<file path="src/rtl/zero_regfile_pkg.sv">
// Shared constants for the general-purpose register file.
// Latency: n/a (declarations only).
// Backpressure: n/a.
package zero_regfile_pkg;

    // Defaults shared with decode and writeback
    localparam int DEF_WIDTH  = 32;
    localparam int DEF_ADDR_W = 5;

    // Register 0 is the hardwired zero register
    localparam int ZERO_ADDR = 0;

    // Clear engine state encoding
    typedef enum logic {
        ST_IDLE  = 1'b0,
        ST_CLEAR = 1'b1
    } clr_state_t;

endpackage

</file>
<file path="src/rtl/zero_regfile_clr_seq.sv">
// Clear sequencer: walks every register address once, emitting a zero-write strobe.
// Latency: busy rises the cycle after rst/clr_req; lasts exactly 2**ADDR_W cycles.
// Backpressure: none; clr_req while busy is ignored, rst restarts the walk.
module zero_regfile_clr_seq
    import zero_regfile_pkg::*;
#(
    parameter int ADDR_W = DEF_ADDR_W
) (
    input  logic              clk,
    input  logic              rst,
    input  logic              clr_req,
    output logic              o_busy,
    output logic              o_clr_we,
    output logic [ADDR_W-1:0] o_clr_addr
);

    localparam logic [ADDR_W-1:0] LAST_PTR = '1;

    clr_state_t        r_state;
    logic [ADDR_W-1:0] r_ptr;
    logic              r_busy;

    // State, pointer and busy flag; rst always forces a fresh walk from entry 0
    always_ff @(posedge clk) begin
        if (rst) begin
            r_state <= ST_CLEAR;
            r_ptr   <= '0;
            r_busy  <= 1'b1;
        end else begin
            case (r_state)
                ST_IDLE: begin
                    // ptr is left alone here so it can never generate extra clears
                    if (clr_req) begin
                        r_state <= ST_CLEAR;
                        r_ptr   <= '0;
                        r_busy  <= 1'b1;
                    end
                end
                ST_CLEAR: begin
                    if (r_ptr == LAST_PTR) begin
                        r_state <= ST_IDLE;
                        r_busy  <= 1'b0;
                    end else begin
                        r_ptr <= r_ptr + 1'b1;
                    end
                end
                default: begin
                    r_state <= ST_IDLE;
                    r_busy  <= 1'b0;
                end
            endcase
        end
    end

    assign o_busy     = r_busy;
    assign o_clr_we   = r_busy;
    assign o_clr_addr = r_ptr;

endmodule

</file>
<file path="src/rtl/zero_regfile.sv">
// Register file with hardwired zero at register 0 and a built-in clear engine.
// Latency: writes land at the next edge; reads are combinational (optional forwarding).
// Backpressure: none; writes presented while busy are silently dropped.
module zero_regfile
    import zero_regfile_pkg::*;
#(
    parameter int WIDTH  = DEF_WIDTH,
    parameter int ADDR_W = DEF_ADDR_W,
    parameter int BYPASS = 1
) (
    input  logic              clk,
    input  logic              rst,
    input  logic              clr_req,
    output logic              busy,
    input  logic              we,
    input  logic [ADDR_W-1:0] waddr,
    input  logic [WIDTH-1:0]  wdata,
    input  logic [ADDR_W-1:0] raddr1,
    output logic [WIDTH-1:0]  rdata1,
    input  logic [ADDR_W-1:0] raddr2,
    output logic [WIDTH-1:0]  rdata2
);

    localparam int                NREGS  = 1 << ADDR_W;
    localparam logic [ADDR_W-1:0] A_ZERO = ADDR_W'(ZERO_ADDR);

    logic              w_busy;
    logic              w_clr_we;
    logic [ADDR_W-1:0] w_clr_addr;
    logic              w_user_we;
    logic              w_wr_en;
    logic [ADDR_W-1:0] w_wr_addr;
    logic [WIDTH-1:0]  w_wr_dat;
    logic [WIDTH-1:0]  w_rdata1;
    logic [WIDTH-1:0]  w_rdata2;

    // Register 0 has no storage; it is produced as a constant on the read side
    logic [WIDTH-1:0] r_regs [1:NREGS-1];

    zero_regfile_clr_seq #(
        .ADDR_W (ADDR_W)
    ) u_clr_seq (
        .clk        (clk),
        .rst        (rst),
        .clr_req    (clr_req),
        .o_busy     (w_busy),
        .o_clr_we   (w_clr_we),
        .o_clr_addr (w_clr_addr)
    );

    // User writes only in IDLE, never to the zero register, never during reset
    assign w_user_we = we && !w_busy && !rst && (waddr != A_ZERO);

    // Clear engine owns the write port while busy and always writes zero
    assign w_wr_en   = w_busy ? w_clr_we   : w_user_we;
    assign w_wr_addr = w_busy ? w_clr_addr : waddr;
    assign w_wr_dat  = w_busy ? '0         : wdata;

    // Storage update; the clear pass through entry 0 simply matches nothing
    always_ff @(posedge clk) begin
        for (int i = 1; i < NREGS; i++) begin
            if (w_wr_en && (w_wr_addr == ADDR_W'(i))) begin
                r_regs[i] <= w_wr_dat;
            end
        end
    end

    // Read ports: zero while busy or for register 0, then forwarding, then storage
    always_comb begin
        w_rdata1 = '0;
        w_rdata2 = '0;
        if (!w_busy) begin
            for (int i = 1; i < NREGS; i++) begin
                if (raddr1 == ADDR_W'(i)) begin
                    w_rdata1 = r_regs[i];
                end
                if (raddr2 == ADDR_W'(i)) begin
                    w_rdata2 = r_regs[i];
                end
            end
            if ((BYPASS != 0) && we && (waddr == raddr1) && (raddr1 != A_ZERO)) begin
                w_rdata1 = wdata;
            end
            if ((BYPASS != 0) && we && (waddr == raddr2) && (raddr2 != A_ZERO)) begin
                w_rdata2 = wdata;
            end
        end
    end

    assign busy   = w_busy;
    assign rdata1 = w_rdata1;
    assign rdata2 = w_rdata2;

endmodule

</file>
<file path="config.mk">
export PLATFORM = ihp-sg13g2
export DESIGN_NAME = zero_regfile
export DESIGN_NICKNAME = d
export VERILOG_FILES = /design/src/rtl/zero_regfile_pkg.sv /design/src/rtl/zero_regfile_clr_seq.sv /design/src/rtl/zero_regfile.sv
export SDC_FILE = /design/constraint.sdc
export NUM_CORES = 2
export LEC_CHECK = 0
export BUFFER_PORTS_ARGS = -buffer_cell sg13g2_buf_2
export CORE_ASPECT_RATIO = 0.7
export CORE_UTILIZATION = 40
export DETAILED_ROUTE_END_ITERATION = 8
export GPL_TIMING_DRIVEN = 0
export REMOVE_ABC_BUFFERS = 1
export SLEW_MARGIN = 20
export SYNTH_ARGS = -nofsm -noshare
export SYNTH_HDL_FRONTEND = slang
export SYNTH_SLANG_ARGS = --single-unit
</file>
<file path="constraint.sdc">
create_clock -name clk -period 6.22 [get_ports clk]
set_clock_uncertainty 0.1 [all_clocks]
set_input_delay 1.866 -clock clk [delete_from_list [all_inputs] [get_ports clk]]
set_output_delay 1.866 -clock clk [all_outputs]
set_load 0.005 [all_outputs]
</file>
## Word-level counts from Yosys, hierarchy flattened

Memories as Yosys holds them, arrays and structs flattened.
Index checks and enable logic that the tools add are counted.

| operators by class | value |
|---|---|
| $add $sub $neg | 1 |
| equal/unequal tests | 99 |
| mux-type cells | 230 |
| bitwise logic cells | 1 |
| reduce and logical (&&, ||, !) cells | 75 |

Operator list:

| operator | number |
|---|---|
| $mux 32 | 97 |
| $reduce_or 32->1 | 30 |
| $eq 5x5->1 const B | 49 |
| $mux 5 | 33 |
| $eq 5x4->1 const B | 24 |
| $mux 1 | 97 |
| $eq 5x3->1 const B | 12 |
| $logic_and 1x1->1 | 38 |
| $eq 5x2->1 const B | 6 |
| $eq 5x1->1 const B | 3 |
| $reduce_bool 5->1 | 3 |
| $eq 5x5->1 | 2 |
| $pmux 5 s2 | 1 |
| $ne 2x2->1 const B | 3 |
| $add 5x1->5 const B | 1 |
| $pmux 1 s2 | 2 |
| $reduce_and 2->1 | 2 |
| $logic_not 1->1 | 2 |
| $not 1->1 | 1 |

| word-level totals | value |
|---|---|
| bits in registers | 7 |
| bits in writable memories | 992 |
| logic and storage cells | 410 |
| memories | 1 |

Memories:

| name | depth | width | read ports | clocked after memory_dff | write ports | RTL line | RTL |
|---|---|---|---|---|---|---|---|
| r_regs | 31 | 32 | 31 | 0 | 1 | zero_regfile.sv:38 | `logic [WIDTH-1:0] r_regs [1:NREGS-1];` |

## Longest topological paths before layout

| logic depth | value |
|---|---|
| word-level depth | 39 |
| depth in mapped cells | 11 |
| depth with buffers taken out | 6 |

## By module

A second synthesis with hierarchy kept.

| unflattened totals | value |
|---|---|
| cell total of the unflattened synthesis | 5900 |
| area, all modules | 99968.0 um^2 |

Modules (own cells, without submodules):

| module | times used | cells each | area each (um^2) | seq. area each (um^2) |
|---|---|---|---|---|
| zero_regfile | 1 | 5862 | 99320.3 | 48596.9 |
| zero_regfile_clr_seq | 1 | 38 | 647.7 | 342.9 |

## Worst setup path after synthesis

OpenSTA, ideal clock, no wires.

| timing path | value |
|---|---|
| kind | input to output |
| from | input raddr1[3] |
| to | output rdata1[9] |
| arrival | 2.826 ns |
| slack | 1.428 ns |
| cell stages on the path | 11 |
| path buffers | 5 |
| path through | buf_4 buf_8 and2_1 buf_4 and2_1 buf_8 buf_8 a22oi_1 nand4_1 nor4_1 nor2_1 |

| on the way | value |
|---|---|
| word-level cells in the longest chain between the ends | 34 |
| elaborated cells between the ends (all ways) | 68 |

Ends and longest elaborated chain:

| what | RTL line | RTL |
|---|---|---|
| start, declared | zero_regfile.sv:18 | `input logic [ADDR_W-1:0] raddr1,` |
| $eq 5x1->1 | zero_regfile.sv:74 | `if (raddr1 == ADDR_W'(i)) begin` |
| $mux 32 (31 in a row) | zero_regfile.sv:74 |  |
| $mux 32 * | zero_regfile.sv:81 | `if ((BYPASS != 0) && we && (waddr == raddr1) && (raddr1 != A_ZERO)) begin` |
| $mux 32 * | zero_regfile.sv:72 | `if (!w_busy) begin` |
| end, declared | zero_regfile.sv:19 | `output logic [WIDTH-1:0] rdata1,` |

Mark *: on every way between the ends. The rest lies on a longest branch, timed or not.

## Final worst setup path

| timing path | value |
|---|---|
| from | input raddr1[3] |
| to | output rdata1[26] |

Same word-level chain as after synthesis.

==> metrics <==
Mean Syn Cell Area 18.5 sq um; Slew @ Worst Pin 1.09 ns; overall die area 287000 sq um; TritonRoute pass-1 iters 8; DRC violations left 0; Port Buffers 115; Synth Register Bits 999; cell taking the most area after synthesis dfrbpq_1; CP max-delay cell a221oi_1; Root Driver buf_16; total grt overflow 0; Worst-Skew Late Latency 0.42 ns; hpwl dp 338000 um; Max FO, Critical Path 8; WL final 451000 um; Vias per Instance 8.31; CTS tree built; area grow syn2layout 14.7%; status complete, but fails checks; maximum clock insertion buffer count 4; Final Cell Area 115000 sq um; dpl cells 6668; DR WL Metal3 196000 um; CTS Buf Count 174; Cells after Synth 5417; chip height 453 um; vias in the first global route 51128; Worst Slack Setup Final -0.222 ns; initial DRC count 9865; final period demand of the worst path 6.44 ns; initial antenna violation count 4; worst hold path type reg -> reg; Core ar. 248000 sq um; Required @ worst endpoint 4.25 ns; top-count cell post-synth dfrbpq_1; Fin. Hold Viols 0; Well Taps 0; CP cell instances buf_2 > buf_4 > buf_2 > nor2b_1 > buf_2 > buf_2 > and2_2 > buf_1 > buf_4 > a22oi_1 > nand2_1 > nor3_1 > a221oi_1 > buf_2; I/O pin count 116; Most used DFF post-synth dfrbpq_1; post-DR wirelength/cell 64.9 um; peak supply drop 5610 uV; vias 57700; final setup fails 29; Final ANT Viol Nets 0; H-tree levels 5; Worst setup SP type input pin; cell area after synthesis 100000 sq um; critical path's largest stage delay 0.36 ns; crit-path most repeated cell buf_2; Final Slew Violations 0; fraction of layout cells with a size suffix above 1 10.8%; Worst slew margin 56.6%; die width 633 um; Initial Util 40.3%; Achievable Freq 155 MHz; DP Worst Slack -2.77 ns; FP Rows 110; max-fanout violation count 3; Synth top cells by count dfrbpq_1, a22oi_1, nand2_1; CP Class in -> out; post-route insts no fill 6943; Reg clk slew, reported paths 0.02 ns; post-synth top area share 48.9%; Sink Count 999; gr usage total 19.5%; Period Utilization, post-route 104%; MaxCap Viol Count 0; largest cells by area after synthesis dfrbpq_1, mux2_1, a22oi_1; Metal4 wire length 82600 um; first-pass GRT wire length 572000 um; Hold Slack 0.198 ns; Cell Area, Placed 103000 sq um; WP data arrival 4.48 ns; RSZ-0062 raised after global routing true; routability cong. 0.511; Fillers 14275; Seq/Total Area, Yosys 48.9%; nets 6985; Setup crit end kind primary output; Metal2 wire length 141000 um; Static Leak 9070 nW; Netlist cell types 39; Cell Pwr Density 137 nW/um^2; failing checks fanout limit, setup timing; YS warnings 2; pin count of the biggest net entering global routing 17
==> critical path: cells and delay by family <==
kind	cells	cell delay, ns
buf+inv	8	1.61
compound gates	2	0.45
simple gates	4	0.51
==> placed cells by master (no fill, tap or decap), types with 147 or more instances in the layout <==
master    instances
buf_1           536
buf_16          177
buf_2           246
mux2_1          577
nand2_1         741
tiehi           999
o21ai_1         612
dfrbpq_1        999
buf_4           161
a22oi_1         788
nand4_1         150
nand3_1         147
==> kinds of logic (layout without fill, tap and decap cells) <==
logic type	Yosys count	count (layout)	share of synthesized area, %
compound gates	1515	1515	15.5
other cells	1	1006	0.00725
buf+inv	721	1242	11.2
mux	579	579	10.5
xor+xnor	10	10	0.145
flops	999	999	48.9
simple gates	1592	1592	13.7
==> repair_timing <==
item	4_1_cts	5_1_grt
pin swaps	49	19
setup endpoints to repair	64	33
gates cloned	0	0
setup buffers	96	14
resized for setup	572	65
hold buffers	0	0
==> layer usage <==
metal | global-route usage (%) | share of wire [%] | up-vias
Metal5 | 3.72 | 7.0 | -
Metal4 | 7.11 | 18 | 1690
Metal3 | 32.1 | 43 | 7161
Metal2 | 35.6 | 31 | 26281
Metal1 | - | - | 22568
==> final timing paths <==
check	startpoint	to	slack [ns]	depth (start not counted)
worst max-delay path	raddr1[3]	rdata1[26]	-0.22	14
worst min-delay path	r_regs[0][711]	r_regs[0][711]	0.20	2
worst max register to register	u_clr_seq.o_busy	r_regs[0][954]	1.71	13
worst min register to register	r_regs[0][711]	r_regs[0][711]	0.20	2
==> metrics by stage <==
stage | total power, W | TNS [ns] | util (%)
4_1_cts | 0.0156 | 0 | 46.0
5_1_grt | 0.0159 | -0.203 | 46.2
3_3_place_gp | 0.00931 | -2100.17 | 39.3
2_1_floorplan | 0.00901 | 0 | -
6_report | 0.0158 | -2.04 | 46.2
3_5_place_dp | 0.00936 | -119.12 | 41.6
==> sequential cells by signal (all words and copies together), names as in the netlist <==
name / flops
u_clr_seq.o_clr_addr: 5
u_clr_seq.r_state: 1
r_regs: 992
u_clr_seq.o_busy: 1
==> where the power goes <==
group,switching (W),internal [W]
Sequential,0.0000128,0.00873
Combinational,0.000516,0.000149
Clock,0.00220,0.00415
Total,0.00273,0.0130
==> cell type report <==
| class | instances | area, sq um | share of cell area [%] |
|---|---|---|---|
| sequential | 999 | 48900 | 42.6 |
| multi-input combinational | 3696 | 40300 | 35.1 |
| timing repair buffer | 1008 | 9990 | 8.70 |
| clock buffer | 177 | 8030 | 6.99 |
| tie | 999 | 7250 | 6.31 |
| inverter | 56 | 316 | 0.275 |
| antenna | 7 | 38.1 | 0.0332 |
| clock inverter | 1 | 5.44 | 0.00474 |
Power figures use the tool's default switching activity.
